[src/rtl/sine_pkg.sv]
// Shared constants, quadrant encoding and saturating negate for the sine ROM reader.
// The quarter-wave build is selected by defining SINE_QUARTER_WAVE_EN.
package sine_pkg;

  localparam int DEF_PHASE_W = 16;
  localparam int DEF_ADDR_W  = 6;
  localparam int DEF_DATA_W  = 32;

  typedef enum logic [1:0] {
    QUAD_0 = 2'd0,
    QUAD_1 = 2'd1,
    QUAD_2 = 2'd2,
    QUAD_3 = 2'd3
  } quad_t;

  // Two's-complement negate; the most negative value clamps to the most positive.
  function automatic logic [DEF_DATA_W-1:0] sat_negate(input logic [DEF_DATA_W-1:0] x);
    logic [DEF_DATA_W-1:0] most_neg;
    most_neg = {1'b1, {(DEF_DATA_W-1){1'b0}}};
    if (x == most_neg) return ~most_neg;
    return (~x) + 1'b1;
  endfunction

endpackage

[src/rtl/phase_accumulator.sv]
// Phase accumulator: adds tuning_word on every step, wrapping modulo 2^PHASE_W.
module phase_accumulator import sine_pkg::*; #(
  parameter int PHASE_W = DEF_PHASE_W
) (
  input  logic               clk,
  input  logic               rst,
  input  logic               step,
  input  logic [PHASE_W-1:0] tuning_word,
  output logic [PHASE_W-1:0] phase
);

  always_ff @(posedge clk) begin
    if (rst) begin
      phase <= '0;
    end else if (step) begin
      phase <= phase + tuning_word;
    end
  end

endmodule

[src/rtl/sine_rom_reader.sv]
// Turns accepted ticks into ROM reads and presents one captured sample per tick, 3 cycles later.
// Define SINE_QUARTER_WAVE_EN for the quarter-wave table with mirrored addressing and sign.
module sine_rom_reader import sine_pkg::*; #(
  parameter int PHASE_W = DEF_PHASE_W,
  parameter int ADDR_W  = DEF_ADDR_W,
  parameter int DATA_W  = DEF_DATA_W
) (
  input  logic               clk,
  input  logic               rst,
  input  logic               tick,
  input  logic               enable,
  input  logic [PHASE_W-1:0] tuning_word,
  output logic               rom_en,
  output logic [ADDR_W-1:0]  rom_addr,
  input  logic [DATA_W-1:0]  rom_data,
  output logic [DATA_W-1:0]  sample,
  output logic               sample_valid,
  output logic [PHASE_W-1:0] phase
);

  logic              accept;
  logic [ADDR_W-1:0] index;
  logic              access_valid;
  logic [DATA_W-1:0] capture;

  assign accept = tick & enable;

  phase_accumulator #(.PHASE_W(PHASE_W)) u_phase (
    .clk         (clk),
    .rst         (rst),
    .step        (accept),
    .tuning_word (tuning_word),
    .phase       (phase)
  );

`ifdef SINE_QUARTER_WAVE_EN
  quad_t             quad;
  logic [ADDR_W-1:0] base;
  logic              negate;
  logic              negate_issue;
  logic              negate_access;

  assign quad   = quad_t'(phase[PHASE_W-1 -: 2]);
  assign base   = phase[PHASE_W-3 -: ADDR_W];
  // Odd quadrants walk the quarter table backwards; the lower half-wave is negated.
  assign index  = (quad == QUAD_1 || quad == QUAD_3) ? ~base : base;
  assign negate = (quad == QUAD_2 || quad == QUAD_3);

  always_ff @(posedge clk) begin
    if (rst) begin
      negate_issue  <= 1'b0;
      negate_access <= 1'b0;
    end else begin
      if (accept) negate_issue <= negate;
      negate_access <= negate_issue;
    end
  end

  assign capture = negate_access ? DATA_W'(sat_negate(DEF_DATA_W'(rom_data))) : rom_data;
`else
  assign index   = phase[PHASE_W-1 -: ADDR_W];
  assign capture = rom_data;
`endif

  // rom_en doubles as the issue-stage valid bit.
  always_ff @(posedge clk) begin
    if (rst) begin
      rom_en       <= 1'b0;
      rom_addr     <= '0;
      access_valid <= 1'b0;
      sample_valid <= 1'b0;
      sample       <= '0;
    end else begin
      rom_en       <= accept;
      access_valid <= rom_en;
      sample_valid <= access_valid;
      if (accept)       rom_addr <= index;
      if (access_valid) sample   <= capture;
    end
  end

endmodule

[config.mk]
export PLATFORM = ihp-sg13g2
export DESIGN_NAME = sine_rom_reader
export DESIGN_NICKNAME = d
export VERILOG_FILES = /design/src/rtl/sine_pkg.sv /design/src/rtl/phase_accumulator.sv /design/src/rtl/sine_rom_reader.sv
export SDC_FILE = /design/constraint.sdc
export NUM_CORES = 1
export LEC_CHECK = 0
export ABC_AREA = 1
export BUFFER_PORTS_ARGS = -buffer_cell sg13g2_buf_4
export CAP_MARGIN = 30
export CORE_AREA = 35 35 137 140
export CTS_CLUSTER_DIAMETER = 30
export CTS_CLUSTER_SIZE = 6
export DETAILED_ROUTE_END_ITERATION = 10
export DIE_AREA = 0 0 172 175
export PLACE_DENSITY = 0.81
export RECOVER_POWER = 50
export SYNTH_ARGS = -nofsm -noshare
export SYNTH_HDL_FRONTEND = slang
export SYNTH_SLANG_ARGS = --single-unit
export TNS_END_PERCENT = 100
[constraint.sdc]
create_clock -name clk -period 2.2 [get_ports clk]
set_input_delay 0.44 -clock clk [delete_from_list [all_inputs] [get_ports clk]]
set_output_delay 0.44 -clock clk [all_outputs]
set_load 0.01 [all_outputs]
=== Word level (Yosys, flattened, before mapping) ===
Index checks and enable logic that the tools add are counted.
Widths: inputs -> output; s select.

* Input port bits: 52
* Word-level logic and storage cells: 8
* Bits in registers: 57
* Output and inout port bits: 56

* Bitwise gates (word level): 1
* Add/subtract/negate cells: 1

{| class="wikitable"
|+ Operators by type and width
! cell !! count
|-
| $add 16x16->16 || 1
|-
| $and 1x1->1 || 1
|}

=== Logic depth before layout (Yosys ltp) ===
Gate-level depths: netlist of run 1.

* Depth in word-level cells: 1
* Mapped depth: 22

=== Cells and area by module ===
Synthesis of run 1 repeated with hierarchy kept, for this count alone.

* Cell total of the unflattened synthesis: 365
* Area, all modules: 6,112.7 sq um

{| class="wikitable"
|+ Modules (own cells, without submodules)
! module !! instances !! area each (sq um) !! cells an instance
|-
| sine_rom_reader || 1 || 3,910.0 || 192
|-
| phase_accumulator || 1 || 2,202.7 || 173
|}

=== Worst setup path after synthesis of run 1 ===
Ideal clock, no wire load.

* Path kind: input-to-reg
* Start point: input port tuning_word[0]
* End point: register u_phase.phase[14]
* Library setup time: 125 ps
* Stages on the path: 21
* Required time: 2,075 ps
* Data arrival time: 1,638 ps
* Path slack: 437 ps
* Cell sequence: nand2_2 -> o21ai_1 -> nand2_1 -> nand2_2 -> nand2_2 -> nand2_2 -> nand2_2 -> nand2_2 -> nand2_2 -> nand3_1 -> nand3_1 -> nand2_2 -> nand2_2 -> nand2_2 -> nand2_2 -> nand2_2 -> nand3_1 -> nand2_2 -> nand3_1 -> nand2_2 -> a21oi_2

* Cells in the longest elaborated chain, start to end: 1

{| class="wikitable"
|+ RTL lines
! what !! line !! source
|-
| start: declaration || sine_rom_reader.sv:12 || <nowiki>input logic [PHASE_W-1:0] tuning_word,</nowiki>
|-
| $add 16x16->16 || phase_accumulator.sv:16 || <nowiki>phase <= phase + tuning_word;</nowiki>
|-
| end signal: assignment || phase_accumulator.sv:16 ||
|-
| end: declaration || phase_accumulator.sv:9 || <nowiki>output logic [PHASE_W-1:0] phase</nowiki>
|}

Every way passes these cells.
A chain may end at the register's enable or synchronous reset.

=== Worst setup path in the final report of run 1 ===
* Start point: register u_phase.phase[0]
* End point: register u_phase.phase[14]

* Cells in the longest elaborated chain, start to end: 1

{| class="wikitable"
|+ RTL lines
! what !! line
|-
| $add 16x16->16 || phase_accumulator.sv:16
|}

Every way passes these cells.

==> metrics, run 1 <==
IO buf count about 110; CTS H-tree depth 4; headroom to the max-slew limit 0.925; Post-CTS Setup Inserts 0; share of post-route cells with drive strength above 1 0.247; transition at the pin with the smallest max-transition slack 0.187 ns; synthesis-stage register bit count 57; type of destination of the critical path flip-flop; worst-case setup margin in the final layout 0.427 ns; antenna diode instance count 0; synthesized instance count 333; post-layout util 0.718; portion of the post-synthesis area used by sequential elements 0.538; Root Buffer sg13g2_buf_4; setup repair after global routing missed its margin false; maximum clock rate between 500 and 600 MHz; Critical R2R Launch u_phase.phase[0]; antenna violations before repair 0; number of max-slew violations in the final report 0; initial core utilization 0.500; final routed DRC violation total 0; nature of the critical path startpoint flip-flop; pins over their fanout limit 1; total count of hold-check failures in the final report 0; drt wl/cell about 25 um; Clock Latency Late Sink ~0.33 ns; area occupied by registers between 0.002 and 0.003 mm2; Cells after DPL 502; post-layout minimum cycle time 1.77 ns; iteration-0 DRC count of the detailed router 121; number of standard cells in the final layout excluding fillers 526; number of well-tap cells placed 0; GRT Overall Usage 0.0601; # Max-Cap Violations 0; total vias in the final route 2665; static power due to leakage around 0.23 uW; number of warning messages in the yosys log 1; Post-Route Setup TNS 0 ns; post-route clock period utilization 0.806; worst hold path type reg -> reg; combined area of all synthesized cells 0.00519 mm2; Chip Width roughly 170 um; run status finished, violations left; pin count of the biggest net entering global routing 17; CTS tree done; first-pass GRT wire length 19500 um; first-pass iteration count of the detailed router 5; count of nets left with antenna violations after detail routing 0; violated checks max-fanout violations; row cnt 27; Worst Clk Skew approximately 0.0028 ns; source of the critical timing path u_phase.phase[0]; Num CTS Buffers 17; Core ar. 0.0104 mm2; number of placed I/O pins 108; WP data arrival 1.98 ns; area of the multi-input gates 0.00198 mm2; sinks on the clock net 57; top fanout value on the critical path 4; Fillers 524; power per cell area between 300 and 400 mW/mm2; register-to-register setup slack 0.43 ns; Synth-to-Final Area Change 43.6%; worst-case vdd ir drop around 4.5 mV; hold buffers post-CTS 0; post-place setup slack about 0.17 ns; WL final 13200 um; Max Root-Sink Buffers 2; setup-violating endpoint count in the final report 0; height of the chip 175 um; total number of nets in the final design 573; Setup CP Type reg -> reg; gpl congestion 0.536; vias in the first global route 2750; vias per inst approximately 5.1; post-CTS resize count 0; endpoint required time on the critical path 2.41 ns; Post-DP HPWL between 10000 and 15000 um; GRT Residual Overflow 0; overall die area 0.0301 mm2; count of different cell masters after synthesis 25; start point of the worst min-delay path rom_en; Hold Worst Slack between 0.2 and 0.3 ns; syn avg cell area between 15 and 20 um2; Clk pin slew, worst setup/hold paths 0.03 ns
where the power goes:
| part | internal, uW | switching, uW | total, uW |
|---|---|---|---|
| Clock | 556 | 310 | 866 |
| Sequential | 1460 | 25.8 | 1490 |
| Combinational | 143 | 148 | 291 |
flip-flops by register name, indices dropped and copies added (netlist names):
name,cells
access_valid,1
rom_addr,6
rom_en,1
sample,32
sample_valid,1
u_phase.phase,16
worst max-delay path, cell delays in order, from the launching register on:
cell and delay (ns):
sg13g2_dfrbpq_1 0.22, sg13g2_nand2_2 0.07, sg13g2_o21ai_1 0.16, sg13g2_nand2_1 0.09
sg13g2_nand2_2 0.06, sg13g2_nand2_2 0.06, sg13g2_nand2_2 0.05, sg13g2_nand2_2 0.05
sg13g2_nand2_2 0.05, sg13g2_nand2_2 0.06, sg13g2_nand3_1 0.06, sg13g2_nand3_1 0.09
sg13g2_nand2_2 0.06, sg13g2_nand2_2 0.06, sg13g2_nand2_2 0.05, sg13g2_nand2_2 0.05
sg13g2_nand2_2 0.04, sg13g2_nand3_1 0.11, sg13g2_nand2_2 0.06, sg13g2_nand3_1 0.09
sg13g2_nand2_2 0.06, sg13g2_a21oi_2 0.05
final cells by class:
class	instances	share of cell area
clock buffer	17	0.0525
sequential	57	0.374
multi-input combinational	209	0.266
inverter	51	0.0387
clock inverter	7	0.00511
timing repair buffer	128	0.208
tie	57	0.0554
per-layer routing:
layer | track usage | vias to the layer above | routed length (um)
Metal3 | 0.0833 | 42 | 5050
Metal2 | 0.165 | 1179 | 7890
Metal4 | 0 | 0 | 218
Metal1 | - | 1444 | -
Metal5 | 0 | - | 0
layout by cell type (no fill, tap or decap), drive strengths merged:
| cell type | count |
|---|---|
| tiehi | 57 |
| nand2 | 52 |
| dfrbpq | 57 |
| buf | 144 |
| o21ai | 48 |
| inv | 58 |
| nor2 | 11 |
| nand2b | 7 |
| and2 | 1 |
| xor2 | 8 |
| dlygate4sd2 | 1 |
| and3 | 1 |
| a22oi | 5 |
| a21oi | 54 |
| nor3 | 1 |
| or2 | 2 |
| nand3 | 6 |
| xnor2 | 10 |
| nor2b | 3 |
synthesized netlist by cell type (all sizes together):
library cell / instances / area share
nor2b: 3 / 0.0052
nand2b: 7 / 0.014
buf: 14 / 0.020
nor2: 11 / 0.016
nand2: 52 / 0.086
or2: 2 / 0.0035
nand3: 6 / 0.010
o21ai: 48 / 0.084
xor2: 8 / 0.022
and2: 1 / 0.0021
and3: 1 / 0.0024
a21oi: 54 / 0.095
tiehi: 1 / 0.0014
inv: 51 / 0.057
dlygate4sd2: 1 / 0.0028
xnor2: 10 / 0.028
dfrbpq: 57 / 0.54
a22oi: 5 / 0.010
nor3: 1 / 0.0017
kinds of logic after synthesis:
logic type             Yosys count  synth area share
AND/OR/NAND/NOR                 84             0.142
flip-flops                      57             0.538
XOR/XNOR                        18            0.0503
other                            1           0.00140
AO/OA/AOI/OAI                  107             0.190
buffers and inverters           66            0.0793
stage by stage:
stage / power (uW) / area [um2]
after CTS: 2670 / 7620
after detailed placement: 1800 / 7190
final: 2650 / 7460
after global routing: 2740 / 7460
after floorplan: 1650 / 5600
after global placement: 1790 / 7190
final timing paths:
path,to,cells after the start
hold reg to reg,access_valid,1
setup reg to reg,u_phase.phase[14],21
setup / recovery,u_phase.phase[14],21
hold / removal,access_valid,1
Power figures use the tool's default switching activity.
==> inputs of run 2 (changes only) <==
CORE_AREA = 35 35 143 146   (was 35 35 137 140)
DIE_AREA = 0 0 178 181   (was 0 0 172 175)
PLACE_DENSITY = 0.76   (was 0.81)
clock period = 1.55 ns   (was 2.2 ns; I/O delays follow)
==> metrics, run 2 (synthesized netlist as in run 1, its figures left out) <==
total count of hold-check failures in the final report 0 (unchanged); hold buffers post-CTS 0 (unchanged); power per cell area 486 mW/mm2 (+37%); sinks on the clock net 57 (unchanged); pins over their fanout limit 1 (unchanged); antenna violations before repair 0 (unchanged); total vias in the final route 2721 (+2.1%); top library cells by usage in the layout, fill and taps aside 95 x sg13g2_buf_4, 65 x sg13g2_buf_1, 57 x sg13g2_tiehi, 56 x sg13g2_dfrbpq_1, 53 x sg13g2_inv_1; transition at the pin with the smallest max-transition slack 0.187 ns (-0.000473 ns); height of the chip 181 um (+3.4%); post-place setup slack -0.213 ns (-0.386 ns); largest reg by FF count sample; drt wl/cell 24.1 um (-3.6%); antenna diode instance count 0 (unchanged); CTS tree done; nature of the critical path startpoint flip-flop; row cnt 28 (+3.7%); Root Buffer sg13g2_buf_4; length of routed wiring on Metal2 7630 um (-3.4%); violated checks max-fanout violations, negative setup slack; Synth-to-Final Area Change 50.1%; top fanout value on the critical path 2 (-2); GRT Residual Overflow 0 (unchanged); Fillers 600 (+15%); CTS H-tree depth 4 (unchanged); Core ar. 0.0114 mm2 (+9.6%); WP data arrival 1.87 ns (-0.11 ns); worst-case vdd ir drop 7.15 mV (+59%); Worst Clk Skew 0.00463 ns (+0.00182 ns); Metal4 wire length 208 um (-4.6%); Largest register FFs 32 (unchanged); pin count of the biggest net entering global routing 17 (unchanged); vias in the first global route 2861 (+4.0%); Max Root-Sink Buffers 2 (unchanged); commonest non-fill, non-tap cell in the layout sg13g2_buf_4; Chip Width 178 um (+3.5%); iteration-0 DRC count of the detailed router 113 (-6.6%); number of placed I/O pins 108 (unchanged); Num CTS Buffers 17 (unchanged); worst-case setup margin in the final layout -0.112 ns (-0.539 ns); GRT Overall Usage 0.0566 (-0.00350); endpoint required time on the critical path 1.76 ns (-0.65 ns); first-pass GRT wire length 19900 um (+2.0%); overall die area 0.0322 mm2 (+7.0%); IO buf count 107 (unchanged); Post-DP HPWL 11400 um (+2.1%); headroom to the max-slew limit 0.925 (about the same); maximum clock rate 602 MHz (+6.7%); number of standard cells in the final layout excluding fillers 559 (+6.3%); Clock Latency Late Sink 0.33 ns (about the same); largest registers sample x32, u_phase.phase x16, rom_addr x6; vias per inst 4.87 (-3.9%); Critical R2R Launch u_phase.phase[0]; Hold Path Cell Cnt 3 (+2); count of cells along the worst register-to-register path 22 (+4.8%); worst hold path type in -> reg; reg2reg end u_phase.phase[14]; share of post-route cells with drive strength above 1 0.265 (+0.0176); gpl congestion 0.540 (+0.67%); first-pass iteration count of the detailed router 4 (-1); number of well-tap cells placed 0 (unchanged); Cells after DPL 522 (+4.0%); Setup CP Type reg -> reg; start point of the worst min-delay path rom_data[31]; type of destination of the critical path flip-flop; setup repair after global routing missed its margin true; setup-violating endpoint count in the final report 3 (+3); # Max-Cap Violations 0 (unchanged); WL final 13500 um (+2.5%); Endpoint, Worst Hold sample[31]; count of nets left with antenna violations after detail routing 0 (unchanged); run status finished, violations left; total number of nets in the final design 606 (+5.8%); final routed DRC violation total 0 (unchanged); post-route clock period utilization 1.07 (+0.266); static power due to leakage 0.276 uW (+19%); Clk pin slew, worst setup/hold paths 0.03 ns (about the same); number of max-slew violations in the final report 0 (unchanged); Metal3 wirelength from detailed routing 5650 um (+12%); initial core utilization 0.456 (-0.0437); post-layout minimum cycle time 1.66 ns (-0.111 ns); register-to-register setup slack -0.11 ns (-0.54 ns)
run 2: layout make-up:
cell class / instances / area [um2] / area share
Tie cell: 57 / 414 / 0.0530
Clock buffer: 17 / 392 / 0.0503
Clock inverter: 7 / 38.1 / 0.00489
Timing Repair Buffer: 161 / 1860 / 0.238
Sequential cell: 57 / 2790 / 0.358
Multi-Input combinational cell: 209 / 2010 / 0.257
Inverter: 51 / 294 / 0.0377
run 2: how the worst max path moves through the flow:
stage / cells after the start / start / slack, ns / endpoint
global route: 22 / u_phase.phase[0] / -0.29 / u_phase.phase[14]
global placement: 22 / tuning_word[0] / -0.15 / u_phase.phase[14]
CTS: 21 / u_phase.phase[0] / -0.004 / u_phase.phase[14]
finish: 22 / u_phase.phase[0] / -0.11 / u_phase.phase[14]
floorplan: 21 / tuning_word[0] / -0.08 / u_phase.phase[14]
detailed placement: 22 / tuning_word[0] / -0.21 / u_phase.phase[14]
run 2: power breakdown:
group | internal (uW) | total (uW) | switching [uW]
sequential | 2080 | 2110 | 34.8
combinational | 226 | 449 | 223
clock | 789 | 1230 | 438
total | 3090 | 3790 | 696
run 2: layer usage:
metal | track usage | vias to the layer above | part of all wire
Metal4 | 0 | 0 | 0.015
Metal3 | 0.0866 | 34 | 0.42
Metal2 | 0.145 | 1180 | 0.57
Metal5 | 0 | - | 0
Metal1 | - | 1507 | -
run 2: repair_timing:
action	CTS	global route
pin swaps	1	8
setup buffers	16	4
cloned	0	0
gates resized for setup	1	5
endpoints found under the setup margin	2	8
hold endpoints to repair	0	0
run 2: critical path, cell delays in order (launching register included):
cell             delay [ns]
sg13g2_dfrbpq_1        0.19
sg13g2_nand2_2         0.06
sg13g2_o21ai_1         0.15
sg13g2_nand2_1         0.11
sg13g2_nand2_2         0.05
sg13g2_nand2_2         0.05
sg13g2_nand2_2         0.04
sg13g2_nand2_2         0.05
sg13g2_nand2_2         0.04
sg13g2_nand2_2         0.05
sg13g2_nand3_1         0.05
sg13g2_nand3_1         0.09
sg13g2_nand2_2         0.05
sg13g2_nand2_2         0.06
sg13g2_nand2_2         0.04
sg13g2_nand2_2         0.05
sg13g2_nand2_2         0.03
sg13g2_nand3_1         0.12
sg13g2_nand2_2         0.07
sg13g2_nand2_2         0.05
sg13g2_nand2_2         0.03
sg13g2_nand2_2         0.05
sg13g2_a21oi_2         0.06
run 2: stage by stage:
step           total power [uW]  hold WS (ns)   TNS, ns   util  cell area [um2]
3_5_place_dp               2580         0.266    -0.629  0.646             7350
3_3_place_gp               2560         0.265    -0.417  0.646             7350
5_1_grt                    3930         0.120     -1.06  0.685             7800
6_report                   3790         0.145    -0.248  0.685             7800
4_1_cts                    3820         0.125  -0.00372  0.694             7890
2_1_floorplan              2340         0.280    -0.111      -             5600
==> inputs of run 3 (changes only) <==
CORE_AREA = 35 35 144 147   (was 35 35 143 146)
DIE_AREA = 0 0 179 182   (was 0 0 178 181)
PLACE_DENSITY = 0.75   (was 0.76)
SETUP_SLACK_MARGIN = 0.1   (was not set)
==> metrics, run 3 (synthesized netlist as in run 1, its figures left out) <==
run status finished, violations left; violated checks max-fanout violations, negative setup slack; antenna diode instance count 0 (unchanged); nature of the critical path startpoint flip-flop; Largest register FFs 32 (unchanged); # Max-Cap Violations 0 (unchanged); number of placed I/O pins 108 (unchanged); register-to-register setup slack -0.23 ns (-0.11 ns); post-route clock period utilization 1.15 (+0.0742); setup repair after global routing missed its margin true; count of nets left with antenna violations after detail routing 0 (unchanged); proportion of power drawn by flip-flops and latches 0.552 (-0.006); row cnt 28 (unchanged); CTS tree done; Chip Width 179 um (+0.56%); overall die area 0.0326 mm2 (+1.1%); CTS H-tree depth 4 (unchanged); hold buffers post-CTS 0 (unchanged); total count of hold-check failures in the final report 0 (unchanged); Net Switching 716 uW (+2.9%); Metal3 Track Usage GR 0.0853 (-0.00129); GRT Overall Usage 0.0594 (+0.00282); cell-internal power 3110 uW (+0.52%); post-route design area 0.00799 mm2 (+2.4%); Post-DP HPWL 11200 um (-1.3%); commonest non-fill, non-tap cell in the layout sg13g2_buf_4; drt wl/cell 24.0 um (-0.30%); worst hold path type in -> reg; Setup CP Type reg -> reg; count of cells along the worst register-to-register path 21 (-4.5%); vias per inst 4.90 (+0.76%); Metal2 track utilization from global routing 0.159 (+0.0141); most used routing layer Metal2; Max Root-Sink Buffers 2 (unchanged); power per cell area 479 mW/mm2 (-1.4%); post-placement cell area 0.00735 mm2 (unchanged); Core ar. 0.0115 mm2 (+1.3%); first-pass GRT wire length 21200 um (+7.0%); Clock Latency Late Sink 0.33 ns (about the same); static power due to leakage 0.277 uW (+0.64%); height of the chip 182 um (+0.55%); maximum clock rate 563 MHz (-6.5%); post-layout minimum cycle time 1.78 ns (+0.115 ns); start point of the worst min-delay path rom_data[1]; Critical R2R Launch u_phase.phase[0]; worst-case vdd ir drop 8.14 mV (+14%); top fanout value on the critical path 2 (unchanged); Hold Path Cell Cnt 3 (unchanged); Endpoint, Worst Hold sample[1]; Hold Worst Slack 0.146 ns (+0.000990 ns); Worst Clk Skew 0.00424 ns (-0.000388 ns); Clk pwr share 0.323 (about the same); vias in the first global route 3011 (+5.2%); Post-Route Setup TNS -0.469 ns (-0.221 ns); sinks on the clock net 57 (unchanged); setup-violating endpoint count in the final report 6 (+3); IO buf count 107 (unchanged); WL final 14100 um (+4.7%); total number of nets in the final design 634 (+4.6%); transition at the pin with the smallest max-transition slack 0.196 ns (+0.00954 ns); number of max-slew violations in the final report 0 (unchanged); Metal4 demand-to-capacity share in global routing 0 (unchanged); combinational share of power 0.124 (+0.006); Root Buffer sg13g2_buf_4; share of post-route cells with drive strength above 1 0.262 (-0.00241); first-pass iteration count of the detailed router 4 (unchanged); headroom to the max-slew limit 0.922 (-0.00380); iteration-0 DRC count of the detailed router 147 (+30%); reg2reg end u_phase.phase[1]; type of destination of the critical path flip-flop; largest registers sample x32, u_phase.phase x16, rom_addr x6; number of well-tap cells placed 0 (unchanged); Clk pin slew, worst setup/hold paths 0.03 ns (about the same); antenna violations before repair 0 (unchanged); Synth-to-Final Area Change 53.8%; total vias in the final route 2879 (+5.8%); top library cells by usage in the layout, fill and taps aside 91 x sg13g2_buf_4, 87 x sg13g2_buf_1, 57 x sg13g2_tiehi, 56 x sg13g2_dfrbpq_1, 53 x sg13g2_inv_1; gpl congestion 0.552 (+2.2%); Final Total Pwr 3830 uW (+0.96%); initial core utilization 0.450 (-0.00603); WP data arrival 1.98 ns (+0.11 ns); pin count of the biggest net entering global routing 17 (unchanged); net switching share of the total power 0.187 (+0.00356); worst-case setup margin in the final layout -0.227 ns (-0.115 ns); final routed DRC violation total 0 (unchanged); pins over their fanout limit 1 (unchanged); Num CTS Buffers 17 (unchanged); GRT Residual Overflow 0 (unchanged); largest reg by FF count sample; endpoint required time on the critical path 1.75 ns (about the same)
## run 3: cell types whose count changed in the layout (fill, tap and decap cells not counted)
cell and change:
sg13g2_buf_1 +22, sg13g2_buf_2 +10, sg13g2_buf_4 -4, sg13g2_inv_2 +1, sg13g2_inv_4 -1, sg13g2_nand2_1 -1, sg13g2_nand2_2 +1, sg13g2_nor2_1 +1
sg13g2_nor2_2 -1
## run 3: power by group through the flow
stage                     sequential, uW  combinational (uW)  clock (uW)
after floorplan                     2140                 203           0
after global placement              2130                 434           0
after detailed placement            2130                 443           0
after CTS                           2110                 475        1260
after global routing                2120                 529        1330
final                               2110                 475        1240
## run 3: worst max path at each step
stage          slack [ns]  depth (start not counted)              from                 to
6_report            -0.23                         21  u_phase.phase[0]   u_phase.phase[1]
5_1_grt             -0.28                         21  u_phase.phase[0]   u_phase.phase[1]
4_1_cts             -0.04                         21  u_phase.phase[0]  u_phase.phase[14]
3_5_place_dp        -0.23                         22    tuning_word[0]  u_phase.phase[14]
3_3_place_gp        -0.17                         22    tuning_word[0]  u_phase.phase[14]
2_1_floorplan       -0.08                         21    tuning_word[0]  u_phase.phase[14]
## run 3: per-stage QoR
stage / instances / util / setup slack, ns
2_1_floorplan: 389 / - / -0.0754
3_3_place_gp: 523 / 0.637 / -0.171
3_5_place_dp: 523 / 0.637 / -0.229
4_1_cts: 586 / 0.700 / -0.0358
5_1_grt: 587 / 0.693 / -0.284
6_report: 587 / 0.693 / -0.227
## run 3: cell type report
type,instances,area [um2]
multi-input combinational,209,2010
clock buffer,17,392
inverter,51,290
tie,57,414
sequential,57,2790
clock inverter,7,38.1
fill,584,3550
timing repair buffer,189,2050
## run 3: critical path, stage by stage, from the launching register on
cell and delay [ns]:
sg13g2_dfrbpq_1 0.19, sg13g2_nand2_2 0.06, sg13g2_buf_2 0.08, sg13g2_buf_2 0.07, sg13g2_buf_1 0.06, sg13g2_buf_2 0.08, sg13g2_buf_2 0.07, sg13g2_buf_1 0.06
sg13g2_buf_2 0.07, sg13g2_buf_2 0.07, sg13g2_buf_1 0.07, sg13g2_buf_1 0.07, sg13g2_buf_1 0.06, sg13g2_buf_1 0.06, sg13g2_buf_1 0.06, sg13g2_buf_1 0.06
sg13g2_buf_1 0.06, sg13g2_buf_1 0.06, sg13g2_buf_1 0.06, sg13g2_buf_2 0.08, sg13g2_xnor2_1 0.10, sg13g2_a21oi_1 0.08
## run 3: per-layer routing
metal   wire (um)  vias to the layer above
Metal1          -                     1569
Metal2       8370                     1270
Metal4        168                        0
Metal5          0                        -
Metal3       5580                       40
## run 3: timing repair
| item | 4_1_cts | 5_1_grt |
|---|---|---|
| setup buffers | 39 | 1 |
| resized for setup | 3 | 14 |
| endpoints found under the setup margin | 4 | 12 |
| pin swaps | 5 | 6 |
| endpoints found under the hold margin | 0 | 0 |
